**src/rtl/lsu_master_if.sv**
```systemverilog
// Command/response handshake plus byte-wide lsu bus for lsu_master.
// The master modport is the sequencer view; slave is the core + lsu side.
interface lsu_master_if #(
    parameter int unsigned AW = 16,
    parameter int unsigned DW = 8
);
    logic            cmd_valid;
    logic            cmd_ready;
    logic [1:0]      cmd_op;
    logic            cmd_wide;
    logic [AW-1:0]   cmd_addr;
    logic [2*DW-1:0] cmd_wdata;
    logic            resp_valid;
    logic            resp_ready;
    logic [2*DW-1:0] resp_rdata;
    logic            resp_err;
    logic [AW-1:0]   a;
    logic [DW-1:0]   d;
    logic            re;
    logic            we;
    logic            sp_en;
    logic            sp_we;
    logic            sp_d;
    logic [AW-1:0]   sp_q;
    logic [DW-1:0]   q;

    modport master (
        input  cmd_valid, cmd_op, cmd_wide, cmd_addr, cmd_wdata, resp_ready, sp_q, q,
        output cmd_ready, resp_valid, resp_rdata, resp_err, a, d, re, we, sp_en, sp_we, sp_d
    );

    modport slave (
        output cmd_valid, cmd_op, cmd_wide, cmd_addr, cmd_wdata, resp_ready, sp_q, q,
        input  cmd_ready, resp_valid, resp_rdata, resp_err, a, d, re, we, sp_en, sp_we, sp_d
    );
endinterface

```
**src/rtl/lsu_master.sv**
```systemverilog
// Splits 8/16-bit LOAD/STORE/PUSH/POP commands into byte transactions on the lsu.
// Define LSU_MASTER_ALIGN_CHK_EN to reject odd-aligned wide accesses with resp_err.
module lsu_master #(
    parameter int unsigned RD_LAT = 1,
    parameter int unsigned AW     = 16,
    parameter int unsigned DW     = 8
) (
    input logic         clk,
    input logic         rst,
    lsu_master_if.master bus
);
    typedef enum logic [2:0] {IDLE, SPUP, XFER, WAIT, RESP} state_t;
    typedef enum logic [1:0] {OP_LOAD, OP_STORE, OP_PUSH, OP_POP} op_t;

    localparam logic [1:0] WLAST = 2'(RD_LAT - 1);

    state_t          state_q, state_d;
    op_t             op_q, op_d;
    logic            wide_q, wide_d;
    logic [AW-1:0]   addr_q, addr_d;
    logic [2*DW-1:0] wdata_q, wdata_d;
    logic [2*DW-1:0] rdata_q, rdata_d;
    logic            err_q, err_d;
    logic            n_q, n_d;
    logic [1:0]      wcnt_q, wcnt_d;

    logic            last;
    logic            is_stack;
    logic            is_read;
    logic            wbyte_hi;
    logic            misalign;

`ifdef LSU_MASTER_ALIGN_CHK_EN
    assign misalign = bus.cmd_wide & (bus.cmd_op[1] ? bus.sp_q[0] : bus.cmd_addr[0]);
`else
    assign misalign = 1'b0;
`endif

    assign last     = (n_q == wide_q);
    assign is_stack = op_q[1];
    assign is_read  = (op_q == OP_LOAD) || (op_q == OP_POP);
    // PUSH sends the high byte first so the low byte lands at the lower address
    assign wbyte_hi = (op_q == OP_PUSH) ? (wide_q & ~n_q) : n_q;

    always_ff @(posedge clk or negedge rst) begin
        if (!rst) begin
            state_q <= IDLE;
            op_q    <= OP_LOAD;
            wide_q  <= 1'b0;
            addr_q  <= '0;
            wdata_q <= '0;
            rdata_q <= '0;
            err_q   <= 1'b0;
            n_q     <= 1'b0;
            wcnt_q  <= '0;
        end else begin
            state_q <= state_d;
            op_q    <= op_d;
            wide_q  <= wide_d;
            addr_q  <= addr_d;
            wdata_q <= wdata_d;
            rdata_q <= rdata_d;
            err_q   <= err_d;
            n_q     <= n_d;
            wcnt_q  <= wcnt_d;
        end
    end

    always_comb begin
        state_d        = state_q;
        op_d           = op_q;
        wide_d         = wide_q;
        addr_d         = addr_q;
        wdata_d        = wdata_q;
        rdata_d        = rdata_q;
        err_d          = err_q;
        n_d            = n_q;
        wcnt_d         = wcnt_q;
        bus.cmd_ready  = 1'b0;
        bus.resp_valid = 1'b0;
        bus.re         = 1'b0;
        bus.we         = 1'b0;
        bus.sp_we      = 1'b0;
        bus.sp_d       = 1'b0;
        bus.a          = '0;
        bus.d          = '0;

        unique case (state_q)
            IDLE: begin
                bus.cmd_ready = 1'b1;
                if (bus.cmd_valid) begin
                    op_d    = op_t'(bus.cmd_op);
                    wide_d  = bus.cmd_wide;
                    addr_d  = bus.cmd_addr;
                    wdata_d = bus.cmd_wdata;
                    rdata_d = '0;
                    err_d   = misalign;
                    n_d     = 1'b0;
                    wcnt_d  = '0;
                    if (misalign)
                        state_d = RESP;
                    else if (op_t'(bus.cmd_op) == OP_POP)
                        state_d = SPUP;
                    else
                        state_d = XFER;
                end
            end
            XFER: begin
                bus.a = is_stack ? bus.sp_q : addr_q + {{(AW-1){1'b0}}, n_q};
                if (is_read) begin
                    bus.re  = 1'b1;
                    wcnt_d  = '0;
                    state_d = WAIT;
                end else begin
                    bus.we = 1'b1;
                    bus.d  = wbyte_hi ? wdata_q[2*DW-1:DW] : wdata_q[DW-1:0];
                    if (op_q == OP_PUSH) begin
                        state_d = SPUP;
                    end else if (last) begin
                        state_d = RESP;
                    end else begin
                        n_d     = 1'b1;
                        state_d = XFER;
                    end
                end
            end
            WAIT: begin
                if (wcnt_q == WLAST) begin
                    if (n_q)
                        rdata_d[2*DW-1:DW] = bus.q;
                    else
                        rdata_d[DW-1:0] = bus.q;
                    if (last) begin
                        state_d = RESP;
                    end else begin
                        n_d     = 1'b1;
                        state_d = (op_q == OP_POP) ? SPUP : XFER;
                    end
                end else begin
                    wcnt_d = wcnt_q + 2'd1;
                end
            end
            SPUP: begin
                bus.sp_we = 1'b1;
                bus.sp_d  = (op_q == OP_POP);
                if (op_q == OP_POP) begin
                    state_d = XFER;
                end else if (last) begin
                    state_d = RESP;
                end else begin
                    n_d     = 1'b1;
                    state_d = XFER;
                end
            end
            RESP: begin
                bus.resp_valid = 1'b1;
                if (bus.resp_ready)
                    state_d = IDLE;
            end
            default: state_d = IDLE;
        endcase
    end

    assign bus.sp_en      = is_stack & (state_q != IDLE) & ~err_q;
    assign bus.resp_rdata = rdata_q;
    assign bus.resp_err   = err_q;
endmodule

```
**src/flat_wrapper.sv**
```systemverilog
// flat-port wrapper written by rule: the top's interface ports become plain ports
module lsu_master_flat 
#(
    parameter int unsigned RD_LAT = 1,
    parameter int unsigned AW     = 16,
    parameter int unsigned DW     = 8
)
  (clk, rst, bus_cmd_valid, bus_cmd_op, bus_cmd_wide, bus_cmd_addr, bus_cmd_wdata, bus_resp_ready, bus_sp_q, bus_q, bus_cmd_ready, bus_resp_valid, bus_resp_rdata, bus_resp_err, bus_a, bus_d, bus_re, bus_we, bus_sp_en, bus_sp_we, bus_sp_d);
  lsu_master_if #(.AW(AW), .DW(DW)) bus_i ();
  input logic clk;
  input logic rst;
  input wire logic [$bits(bus_i.cmd_valid)-1:0] bus_cmd_valid;
  input wire logic [$bits(bus_i.cmd_op)-1:0] bus_cmd_op;
  input wire logic [$bits(bus_i.cmd_wide)-1:0] bus_cmd_wide;
  input wire logic [$bits(bus_i.cmd_addr)-1:0] bus_cmd_addr;
  input wire logic [$bits(bus_i.cmd_wdata)-1:0] bus_cmd_wdata;
  input wire logic [$bits(bus_i.resp_ready)-1:0] bus_resp_ready;
  input wire logic [$bits(bus_i.sp_q)-1:0] bus_sp_q;
  input wire logic [$bits(bus_i.q)-1:0] bus_q;
  output wire logic [$bits(bus_i.cmd_ready)-1:0] bus_cmd_ready;
  output wire logic [$bits(bus_i.resp_valid)-1:0] bus_resp_valid;
  output wire logic [$bits(bus_i.resp_rdata)-1:0] bus_resp_rdata;
  output wire logic [$bits(bus_i.resp_err)-1:0] bus_resp_err;
  output wire logic [$bits(bus_i.a)-1:0] bus_a;
  output wire logic [$bits(bus_i.d)-1:0] bus_d;
  output wire logic [$bits(bus_i.re)-1:0] bus_re;
  output wire logic [$bits(bus_i.we)-1:0] bus_we;
  output wire logic [$bits(bus_i.sp_en)-1:0] bus_sp_en;
  output wire logic [$bits(bus_i.sp_we)-1:0] bus_sp_we;
  output wire logic [$bits(bus_i.sp_d)-1:0] bus_sp_d;
  assign bus_i.cmd_valid = bus_cmd_valid;
  assign bus_i.cmd_op = bus_cmd_op;
  assign bus_i.cmd_wide = bus_cmd_wide;
  assign bus_i.cmd_addr = bus_cmd_addr;
  assign bus_i.cmd_wdata = bus_cmd_wdata;
  assign bus_i.resp_ready = bus_resp_ready;
  assign bus_i.sp_q = bus_sp_q;
  assign bus_i.q = bus_q;
  assign bus_cmd_ready = bus_i.cmd_ready;
  assign bus_resp_valid = bus_i.resp_valid;
  assign bus_resp_rdata = bus_i.resp_rdata;
  assign bus_resp_err = bus_i.resp_err;
  assign bus_a = bus_i.a;
  assign bus_d = bus_i.d;
  assign bus_re = bus_i.re;
  assign bus_we = bus_i.we;
  assign bus_sp_en = bus_i.sp_en;
  assign bus_sp_we = bus_i.sp_we;
  assign bus_sp_d = bus_i.sp_d;
  lsu_master #(.RD_LAT(RD_LAT), .AW(AW), .DW(DW)) u_core (.clk(clk), .rst(rst), .bus(bus_i));
endmodule
```
**config.mk**
```make
export PLATFORM = ihp-sg13g2
export DESIGN_NAME = lsu_master_flat
export DESIGN_NICKNAME = d
export VERILOG_FILES = /design/src/rtl/lsu_master_if.sv /design/src/rtl/lsu_master.sv /design/src/flat_wrapper.sv
export SDC_FILE = /design/constraint.sdc
export NUM_CORES = 1
export LEC_CHECK = 0
export BUFFER_PORTS_ARGS = -buffer_cell sg13g2_buf_2
export CAP_MARGIN = 10
export CORE_ASPECT_RATIO = 0.6
export CORE_MARGIN = 20
export CORE_UTILIZATION = 55
export DETAILED_ROUTE_END_ITERATION = 8
export PLACE_DENSITY = 0.95
export SETUP_SLACK_MARGIN = 0.3
export SKIP_CTS_REPAIR_TIMING = 1
export SLEW_MARGIN = 10
export SYNTH_ARGS = -nofsm -noshare
export SYNTH_HDL_FRONTEND = slang
export SYNTH_SLANG_ARGS = --single-unit
export TNS_END_PERCENT = 30
```
**constraint.sdc**
```tcl
create_clock -name clk -period 3.44 [get_ports clk]
set_clock_uncertainty 0.1 [all_clocks]
set_input_delay 0.688 -clock clk [delete_from_list [all_inputs] [get_ports clk]]
set_output_delay 0.688 -clock clk [all_outputs]
set_load 0.03 [all_outputs]
```
# == Word level (Yosys, flattened, before mapping) ==
# Index checks and enable logic that the tools add are counted.
# op_classes
n_addsub,2
n_bitwise,3
mux,41
n_reduce_logical,14
eq_ne,18
order_cmp,0
div,0
n_mul,0
n_shift,0
# ops
cell,count
two-way mux 16 bit,4
two-way mux 8 bit,5
one-hot mux 16 bit (2 select lines),1
two-way mux 3 bit,8
adder 16 x 1 -> 16 bit,1
two-way mux 1 bit,15
one-hot mux 3 bit (5 select lines),1
!= test 2 bit (second input constant),7
AND reduction 4 bit,3
two-way mux 2 bit,5
== test 2 bit (second input constant),3
== test 3 x 2 -> 1 bit (second input constant),2
!= test 2 x 1 -> 1 bit (second input constant),3
one-hot mux 2 bit (3 select lines),1
AND reduction 6 bit,1
nonzero test 3 bit,2
logical NOT 2 bit,2
one-hot mux 1 bit (4 select lines),1
nonzero test 4 bit,1
== test 3 x 1 -> 1 bit (second input constant),1
== test 3 bit (second input constant),1
logical NOT 3 bit,1
AND reduction 3 bit,1
adder 2 x 1 -> 2 bit (second input constant),1
6 further kinds,7
# word_totals
ram_bits,0
latch_bits,0
mem_bits_ro,0
output_inout_bits,48
in_bits,63
reg_bits,57
n_memories,0
word_cells,87

# == Longest topological paths before layout ==
# Gate-level depths: netlist of the first run.
# depth
word_depth,6
ltp_mapped,7
mapped_depth_nobuf,4

# == Worst setup path before layout of the first run ==
# No wires, ideal clock.
# synth_timing
path_kind,input to output
start,in bus_sp_q[15]
end,out bus_a[15]
n_path_buf,0
t_required_ns,2.652
slack_ns,1.449
arrival_time_ns,1.203
stages,2
cell_sequence,o21ai_1 -> nor4_1
# synth_between
elab_chain_len,2
# synth_rtl
element,line_no,text
"start, declared",flat_wrapper.sv:18,input wire logic [$bits(bus_i.sp_q)-1:0] bus_sp_q;
two-way mux 16 bit,lsu_master.sv:109,"bus.a = is_stack ? bus.sp_q : addr_q + {{(AW-1){1'b0}}, n_q};"
two-way mux 16 bit,lsu_master.sv:88,unique case (state_q)
"end, declared",flat_wrapper.sv:24,output wire logic [$bits(bus_i.a)-1:0] bus_a;
# No other way between the ends.

# == Worst setup path in the final report of the first run ==
# layout_timing
start,reg u_core.n_q
end,out bus_a[13]
# layout_between
elab_chain_len,3
# layout_rtl
element,line_no,text
"start, declared",lsu_master.sv:24,"logic n_q, n_d;"
"start signal, assigned",lsu_master.sv:64,n_q <= n_d;
adder 16 x 1 -> 16 bit,lsu_master.sv:109,
two-way mux 16 bit,lsu_master.sv:109,
two-way mux 16 bit,lsu_master.sv:88,
# No other way between the ends.

==> results of run 1 <==
-- synthesized netlist by cell type --
master / n
a21o_1: 2
a21oi_1: 17
a221oi_1: 4
and2_1: 14
and3_1: 1
and4_1: 3
buf_1: 9
buf_16: 1
buf_2: 3
buf_4: 6
buf_8: 5
dfrbpq_1: 57
inv_1: 12
mux2_1: 44
nand2_1: 32
nand2b_1: 5
nand3_1: 22
nand3b_1: 2
nand4_1: 6
nor2_1: 10
nor2b_1: 5
nor3_1: 9
nor3_2: 1
nor4_1: 8
nor4_2: 3
o21ai_1: 33
or2_1: 1
or3_1: 1
or3_2: 1
tielo: 1
xnor2_1: 10
xor2_1: 4
-- cell type report --
class / instances / area [µm²] / area share [%]
Clock buffer: 17 / 391.9 / 5.408
Multi-Input combinational cell: 238 / 2694 / 37.18
Clock inverter: 7 / 38.10 / 0.5258
Inverter: 12 / 65.32 / 0.9014
Sequential cell: 57 / 2792 / 38.53
Tie cell: 1 / 7.258 / 0.1002
Timing Repair Buffer: 146 / 1257 / 17.35
-- power by group --
group / switching, W / internal [W]
combinational: 0.000632 / 0.000504
sequential: 0.000136 / 0.00123
clock: 0.000196 / 0.000355
-- metal layers --
| layer | vias to the layer above | track usage, % | routed length (µm) |
|---|---|---|---|
| Metal5 | - | 0 | 8 |
| Metal4 | 2 | 0.4972 | 735 |
| Metal3 | 109 | 13.45 | 5708 |
| Metal2 | 1302 | 21.74 | 6615 |
| Metal1 | 1497 | - | - |
-- worst register-to-register path, delay by kind of cell, from the launching register on --
family                 cells  stage delay, ns
and+or+nand+nor            2            0.66
buffers and inverters      3            0.61
DFF                        1            0.23
muxes                      1            0.17
-- cells by family after synthesis --
| group | count (synthesis) |
|---|---|
| AOI/OAI and AO/OA | 56 |
| xor gates and xnor gates | 14 |
| muxes | 44 |
| and+or+nand+nor | 124 |
| other | 1 |
| buffers and inverters | 36 |
| DFF | 57 |
-- per-stage QoR --
| step | total power, W | cell area, µm² | instances | util [%] |
|---|---|---|---|---|
| final | 0.003049 | 7247 | 478 | 71.83 |
| after global routing | 0.003213 | 7247 | 478 | 71.83 |
| after CTS | 0.003059 | 7247 | 478 | 71.83 |
| after detailed placement | 0.002497 | 6817 | 454 | 67.57 |
| after global placement | 0.002453 | 6817 | 454 | 67.57 |
| after floorplan | 0.002212 | 5902 | 332 | - |
-- state kept, by name (all words and copies together) (netlist names) --
signal	count
u_core.wdata_q	16
u_core.wide_q	1
u_core.wcnt_q	2
u_core.bus.resp_rdata	16
u_core.n_q	1
u_core.state_q	3
u_core.addr_q	16
u_core.op_q	2
-- worst paths after layout --
check,endpoint,cells past startpoint,slack (ns),start
worst max-delay path,bus_a[13],6,0.93,u_core.n_q
worst min-delay path,u_core.bus.resp_rdata[12],2,0.19,u_core.bus.resp_rdata[12]
worst max register to register,u_core.wdata_q[5],6,1.55,u_core.state_q[2]
worst min register to register,u_core.bus.resp_rdata[12],2,0.19,u_core.bus.resp_rdata[12]
max in group asynchronous,u_core.bus.resp_rdata[2],4,1.99,rst
min in group asynchronous,u_core.wdata_q[9],1,0.49,rst
==> flow_metrics.env, run 1 <==
export IMPL_p_per_area_nw_per_um2=420.7
export IMPL_n_fill_cell=457
export IMPL_yosysUniqueCellTypes=32
export IMPL_worstSetupPathType="reg -> out"
export IMPL_dr_pass1_iters=4
export IMPL_drv_slew=0
export IMPL_dr_total_vias=2910
export IMPL_cp_data_required_time_ns=2.65
export IMPL_finalCriticalPeriod_ns=2.511
export IMPL_wl_mm=13.07
export IMPL_drv_fanout=1
export IMPL_hold_viol=0
export IMPL_synthMuxAreaShare_pct=13.53
export IMPL_hpwl_mm=10.74
export IMPL_rsz0062_at_grt="false"
export IMPL_synth_xor_xnor_area_share_pct=3.443
export IMPL_die_x_um=173.7
export IMPL_ys_top_cells_by_area="dfrbpq_1 (47%), mux2_1 (14%), o21ai_1 (5.1%)"
export IMPL_ys_warn_count=1
export IMPL_fin_ws_ns=0.9292
export IMPL_tritoncts="done"
export IMPL_antenna_found_initial=0
export IMPL_worst_path_max_delay_cell="nor4_1"
export IMPL_finalNetCount=536
export IMPL_status="finished with violations"
export IMPL_synth_area_per_cell_um2=17.78
export IMPL_drtIter0Drc=154
export IMPL_synth_compound_gate_area_share_pct=9.099
export IMPL_worst_slew_pin_slew_ns=0.4284
export IMPL_slew_headroom_pct=82.91
export IMPL_crit_chain="nand4_1 > buf_1 > nor4_1 > or3_1 > and4_1 > buf_2"
export IMPL_grt_max_degree=17
export IMPL_fin_hold_ws_ns=0.1922
export IMPL_worst_path_max_fanout=8
export IMPL_yosys_area_share_simple_pct=19.58
export IMPL_cellLeakagePower_nw=230.6
export IMPL_grt_usage_pct=8.613
export IMPL_hp_class="reg -> reg"
export IMPL_critPathLaunchType="register"
export IMPL_path_delay_family="simple AND/OR/NAND/NOR gates"
export IMPL_root_buffer="buf_4"
export IMPL_clk_latency_ns=0.33
export IMPL_die_h_um=120.2
export IMPL_clock_fmax_mhz=398.3
export IMPL_synth_top_area_share_pct=47.31
export IMPL_synth_seq_cells=57
export IMPL_layout_common_cells="buf_2 (109), dfrbpq_1 (57), mux2_1 (44)"
export IMPL_ys_seq_area_share_pct=47.31
export IMPL_synth_comb_area_leader="simple AND/OR/NAND/NOR gates"
export IMPL_dieArea_um2=20890
export IMPL_rows=20
export IMPL_yosysTopAreaCell="dfrbpq_1"
export IMPL_fin_crit_sh_pct=72.99
export IMPL_worstPathArrival_ns=1.72
export IMPL_critPathMaxStageDelay_ns=0.27
export IMPL_portBuffers=109
export IMPL_drt_antenna_violating_nets=0
export IMPL_synth_cells=332
export IMPL_drcViolationCount=0
export IMPL_final_common_cell="buf_2"
export IMPL_pre_cts_ws_ns=1.316
export IMPL_area_growth_pct=22.78
export IMPL_ioPinCount=111
export IMPL_path_clk_slew_ns=0.03
export IMPL_setup_viol=0
export IMPL_cp_end_kind="output port"
export IMPL_via_per_inst=6.088
export IMPL_drt_wirelength_per_cell_um=27.34
export IMPL_fp_coreArea_um2=10090
export IMPL_syn_area_um2=5902
export IMPL_drive_above_1_share_pct=27.41
export IMPL_path_buf_inv=2
export IMPL_violations="fanout limit"
export IMPL_numCtsBuffers=17
export IMPL_syn_nets=395
export IMPL_clock_path_buffers=2
export IMPL_setup_tns_ns=0
export IMPL_grt_remaining_overflow=0
export IMPL_cts_htree_levels=4
export IMPL_peakVddDrop_mv=4.593
export IMPL_cts_sinks=57
export IMPL_grt_pass1_vias=2907
export IMPL_tap_cells=0
export IMPL_grt_pass1_wl_mm=19.90
export IMPL_gp_congestion=0.5757
export IMPL_max_cap_violations=0
export IMPL_antenna_cells=0
export IMPL_initial_core_util_pct=58.51
(Power assumes the default switching activity.)
==> run 2, diff against run 1 <==
--- a/config.mk
+++ b/config.mk
@@ -9,9 +9,9 @@
 export CAP_MARGIN = 10
 export CORE_ASPECT_RATIO = 0.6
 export CORE_MARGIN = 20
-export CORE_UTILIZATION = 55
+export CORE_UTILIZATION = 48
 export DETAILED_ROUTE_END_ITERATION = 8
-export PLACE_DENSITY = 0.95
+export PLACE_DENSITY = 0.91
 export SETUP_SLACK_MARGIN = 0.3
 export SKIP_CTS_REPAIR_TIMING = 1
 export SLEW_MARGIN = 10
==> constraint.sdc (replaced) <==
create_clock -name clk -period 2.1 [get_ports clk]
set_clock_uncertainty 0.1 [all_clocks]
set_input_delay 0.42 -clock clk [delete_from_list [all_inputs] [get_ports clk]]
set_output_delay 0.42 -clock clk [all_outputs]
set_load 0.03 [all_outputs]
==> flow_metrics.env, run 2 (synthesized netlist as in run 1, its figures left out) <==
export IMPL_postLayoutCoreUtil_pct=67.23
export IMPL_p_sw_share_pct=30.57
export IMPL_grt_pass1_wl_mm=20.81
export IMPL_area_growth_pct=35.04
export IMPL_portBuffers=109
export IMPL_dr_pass1_iters=4
export IMPL_slew_headroom_pct=87.42
export IMPL_clk_latency_ns=0.29
export IMPL_clock_path_buffers=2
export IMPL_grt_usage_pct=7.986
export IMPL_root_buffer="buf_8"
export IMPL_tritoncts="done"
export IMPL_antenna_found_initial=0
export IMPL_critPathMaxStageDelay_ns=0.20
export IMPL_path_buf_inv=3
export IMPL_drive_above_1_share_pct=33.07
export IMPL_cts_sinks=57
export IMPL_status="finished with violations"
export IMPL_clock_fmax_mhz=515.2
export IMPL_hpwl_mm=11.07
export IMPL_cp_end_kind="output port"
export IMPL_ioPinCount=111
export IMPL_reg2reg_depth=6
export IMPL_finalCriticalPeriod_ns=1.941
export IMPL_dieArea_um2=23060
export IMPL_hold_viol=0
export IMPL_p_int_w=0.004127
export IMPL_worst_slew_pin_slew_ns=0.3154
export IMPL_fp_coreArea_um2=11860
export IMPL_timing_reg2reg_setup_slack_ns=0.45
export IMPL_grt_remaining_overflow=0
export IMPL_cp_data_required_time_ns=1.58
export IMPL_worst_path_max_delay_cell="dfrbpq_2"
export IMPL_multiInputGateArea_um2=2769
export IMPL_combPwrFrac_pct=35.7
export IMPL_drv_fanout=1
export IMPL_hp_class="reg -> reg"
export IMPL_fin_hold_ws_ns=0.1931
export IMPL_cellLeakagePower_nw=313.9
export IMPL_die_h_um=125.9
export IMPL_fin_crit_sh_pct=92.42
export IMPL_final_common_cell="buf_2"
export IMPL_whs_endpoint="u_core.bus.resp_rdata[11]"
export IMPL_setup_tns_ns=0
export IMPL_via_per_inst=6.368
export IMPL_peakVddDrop_mv=6.635
export IMPL_antenna_cells=0
export IMPL_violations="fanout limit"
export IMPL_register_area_um2=2812
export IMPL_hold_depth=2
export IMPL_drtIter0Drc=269
export IMPL_gp_congestion=0.5410
export IMPL_die_x_um=183.2
export IMPL_n_fill_cell=536
export IMPL_numCtsBuffers=17
export IMPL_dr_total_vias=3216
export IMPL_worstSetupPathType="reg -> out"
export IMPL_min_from="u_core.bus.resp_rdata[11]"
export IMPL_switchingPower_w=0.001818
export IMPL_max_cap_violations=0
export IMPL_layout_common_cells="buf_2 (116), buf_1 (50), dfrbpq_1 (46)"
export IMPL_finalNetCount=563
export IMPL_drt_wirelength_per_cell_um=29.89
export IMPL_p_clk_share_pct=26.4
export IMPL_critPathLaunchType="register"
export IMPL_crit_chain="nand4_1 > buf_4 > nor4_2 > buf_1 > xnor2_1 > a21oi_1 > buf_2"
export IMPL_drt_antenna_violating_nets=0
export IMPL_reg2reg_from="u_core.state_q[0]"
export IMPL_path_clk_slew_ns=0.03
export IMPL_tap_cells=0
export IMPL_initial_core_util_pct=49.79
export IMPL_worstPathArrival_ns=1.42
export IMPL_drcViolationCount=0
export IMPL_p_seq_share_pct=37.9
export IMPL_r2r_end="u_core.bus.resp_rdata[9]"
export IMPL_grt_pass1_vias=3015
export IMPL_rsz0062_at_grt="true"
export IMPL_cts_htree_levels=4
export IMPL_path_delay_family="buffers and inverters"
export IMPL_rows=22
export IMPL_setup_viol=0
export IMPL_worst_path_max_fanout=5
export IMPL_wl_mm=15.10
export IMPL_drv_slew=0
export IMPL_p_per_area_nw_per_um2=745.8
export IMPL_grt_max_degree=17
-- run 2: changes by cell type in the layout (fill, tap and decap cells not counted), moves of 7 or more --
cell and delta:
buf_1 +13, buf_16 +16, buf_2 +7, buf_8 -14, dfrbpq_1 -11, dfrbpq_2 +11
-- run 2: metal layers --
| layer | part of all wire, % | GRT usage (%) | vias to the layer above | routed length [µm] |
|---|---|---|---|---|
| Metal1 | - | - | 1546 | - |
| Metal2 | 51 | 19.96 | 1515 | 7727 |
| Metal3 | 43 | 12.86 | 155 | 6475 |
| Metal4 | 5.9 | 0 | 0 | 893 |
| Metal5 | 0 | 0 | - | 0 |
-- run 2: layout make-up --
cell class / instances / share of cell area, %
clock buffer: 17 / 9.401
sequential: 57 / 35.28
timing repair buffer: 173 / 19.14
tie: 1 / 0.09105
inverter: 12 / 0.8650
clock inverter: 7 / 0.4780
multi-input combinational: 238 / 34.74
-- run 2: through the flow --
stage	area, µm²	std cells	setup slack, ns	power, W
5_1_grt	7971	505	0.06586	0.006181
2_1_floorplan	5902	332	0.3846	0.003624
3_5_place_dp	6829	455	0.2524	0.004117
6_report	7971	505	0.1592	0.005945
3_3_place_gp	6829	455	0.3560	0.004040
4_1_cts	7617	479	-0.06865	0.005702
-- run 2: worst max-delay path by stage --
stage	from	cells after the start	to	slack, ns
finish	u_core.n_q	7	bus_a[14]	0.16
global route	u_core.n_q	7	bus_a[14]	0.07
CTS	u_core.addr_q[1]	6	bus_a[9]	-0.07
detailed placement	u_core.addr_q[1]	6	bus_a[9]	0.25
global placement	u_core.addr_q[0]	6	bus_a[9]	0.36
floorplan	u_core.addr_q[0]	5	bus_a[15]	0.38
-- run 2: power by group through the flow --
stage	logic [W]	clock network (W)	registers, W
2_1_floorplan	0.00144	0	0.00219
3_3_place_gp	0.00182	0	0.00222
3_5_place_dp	0.00187	0	0.00225
4_1_cts	0.00188	0.00159	0.00224
5_1_grt	0.00226	0.00163	0.00228
6_report	0.00212	0.00157	0.00225
-- run 2: tightest hold or removal path: stages, from the launching register on --
cell and delay, ns:
dfrbpq_1 0.17, nand2_1 0.04, o21ai_1 0.05
==> run 3, diff against run 2 <==
==> constraint.sdc (replaced) <==
create_clock -name clk -period 2.1 [get_ports clk]
set_clock_uncertainty 0.1 [all_clocks]
set_input_delay 0.42 -clock clk [delete_from_list [all_inputs] [get_ports clk]]
set_output_delay 0.42 -clock clk [all_outputs]
set_load 0.005 [all_outputs]
==> flow_metrics.env, run 3 (synthesized netlist as in run 1, its figures left out) <==
export IMPL_path_buf_inv=3
export IMPL_gp_congestion=0.5435
export IMPL_worstSetupPathType="reg -> out"
export IMPL_worst_path_max_delay_cell="dfrbpq_2"
export IMPL_drive_above_1_share_pct=32.68
export IMPL_tritoncts="done"
export IMPL_antenna_found_initial=0
export IMPL_drv_slew=0
export IMPL_peakVddDrop_mv=9.283
export IMPL_grt_usage_pct=7.909
export IMPL_slew_headroom_pct=87.19
export IMPL_grt_max_degree=17
export IMPL_cp_end_kind="output port"
export IMPL_ioPinCount=111
export IMPL_cts_htree_levels=4
export IMPL_setup_viol=0
export IMPL_worstPathArrival_ns=1.33
export IMPL_hold_viol=0
export IMPL_worst_slew_pin_slew_ns=0.3212
export IMPL_grt_pass1_wl_mm=20.48
export IMPL_tap_cells=0
export IMPL_fin_ws_ns=0.2507
export IMPL_path_common_cell="buf_2"
export IMPL_fp_coreArea_um2=11860
export IMPL_grt_remaining_overflow=0
export IMPL_cts_sinks=57
export IMPL_numCtsBuffers=17
export IMPL_grt_pass1_vias=2979
export IMPL_drt_antenna_violating_nets=0
export IMPL_pre_cts_ws_ns=0.3003
export IMPL_clk_latency_ns=0.29
export IMPL_drv_fanout=1
export IMPL_finalNetCount=569
export IMPL_hpwl_mm=11.02
export IMPL_cp_data_required_time_ns=1.58
export IMPL_drt_wirelength_per_cell_um=28.51
export IMPL_path_delay_family="buffers and inverters"
export IMPL_rows=22
export IMPL_clock_fmax_mhz=540.7
export IMPL_fin_crit_sh_pct=88.06
export IMPL_worst_path_max_fanout=6
export IMPL_die_h_um=125.9
export IMPL_max_cap_violations=0
export IMPL_hp_class="reg -> reg"
export IMPL_dr_total_vias=3114
export IMPL_layout_common_cells="buf_2 (116), buf_1 (58), dfrbpq_1 (45)"
export IMPL_drtIter0Drc=168
export IMPL_status="finished with violations"
export IMPL_critPathLaunchType="register"
export IMPL_area_growth_pct=35.60
export IMPL_initial_core_util_pct=49.79
export IMPL_cellLeakagePower_nw=309.0
export IMPL_portBuffers=109
export IMPL_finalCriticalPeriod_ns=1.849
export IMPL_dr_pass1_iters=4
export IMPL_via_per_inst=6.094
export IMPL_finalNonFillerCells=511
export IMPL_root_buffer="buf_8"
export IMPL_dp_cells=457
export IMPL_rsz0062_at_grt="true"
export IMPL_path_clk_slew_ns=0.03
export IMPL_wl_mm=14.57
export IMPL_clock_path_buffers=2
export IMPL_antenna_cells=0
export IMPL_die_x_um=183.2
export IMPL_timing_reg2reg_setup_slack_ns=0.46
export IMPL_violations="fanout limit"
export IMPL_critPathMaxStageDelay_ns=0.21
export IMPL_drcViolationCount=0
export IMPL_crit_chain="nand3_1 > buf_4 > buf_2 > nor4_2 > xnor2_1 > a21oi_1 > buf_2"
export IMPL_p_per_area_nw_per_um2=708.0
export IMPL_final_common_cell="buf_2"
export IMPL_dieArea_um2=23060
## run 3: cell types whose count changed in the layout (fill, tap and decap cells not counted)
| cell | previous run | this run |
|---|---|---|
| buf_4 | 6 | 4 |
| dfrbpq_1 | 46 | 45 |
| inv_2 | 2 | 3 |
| inv_1 | 17 | 16 |
| dfrbpq_2 | 11 | 12 |
| buf_1 | 50 | 58 |
## run 3: where the power goes
| part | total (W) | internal, W | switching [W] |
|---|---|---|---|
| sequential | 0.00225 | 0.00203 | 0.000220 |
| combinational | 0.00185 | 0.000947 | 0.000903 |
| clock | 0.00156 | 0.00115 | 0.000417 |
| total | 0.00567 | 0.00413 | 0.00154 |
## run 3: layer usage
metal / GRT usage (%) / up-vias / routed length, µm
Metal5: 0 / - / 0
Metal4: 0.1194 / 0 / 779
Metal3: 12.92 / 129 / 6244
Metal2: 19.41 / 1413 / 7547
Metal1: - / 1572 / -
## run 3: worst paths after layout
check | startpoint | end | depth (start not counted)
setup / recovery | u_core.addr_q[3] | bus_a[11] | 7
hold / removal | u_core.bus.resp_rdata[3] | u_core.bus.resp_rdata[3] | 2
setup reg to reg | u_core.state_q[1] | u_core.bus.resp_rdata[15] | 6
hold reg to reg | u_core.bus.resp_rdata[3] | u_core.bus.resp_rdata[3] | 2
max in group asynchronous | rst | u_core.addr_q[2] | 3
min in group asynchronous | rst | u_core.wdata_q[13] | 1
## run 3: area by class of cell
cell class                 instances  area, µm²
clock inverter                     7      38.10
timing repair buffer             179       1555
sequential                        57       2814
clock buffer                      17      749.3
multi-input combinational        238       2769
fill                             550       3852
tie                                1      7.258
inverter                          12      70.76
## run 3: worst register-to-register path, stage delays in order (launching register included)
cell and delay (ns):
dfrbpq_1 0.22, buf_1 0.18, nand3b_1 0.30, nor4_2 0.31, buf_1 0.24, nand3_1 0.12, o21ai_1 0.05
## run 3: through the flow
step                total power, W  instance area, µm²  util, %  hold slack (ns)  setup TNS [ns]
floorplan                 0.003373                5902        -           0.1798               0
global placement          0.003785                6838    57.68           0.1812               0
detailed placement        0.003858                6838    57.68           0.1879               0
CTS                       0.005452                7626    64.33           0.1847       -0.004984
global route              0.005920                8003    67.51           0.1709               0
finish                    0.005667                8003    67.51           0.1911               0
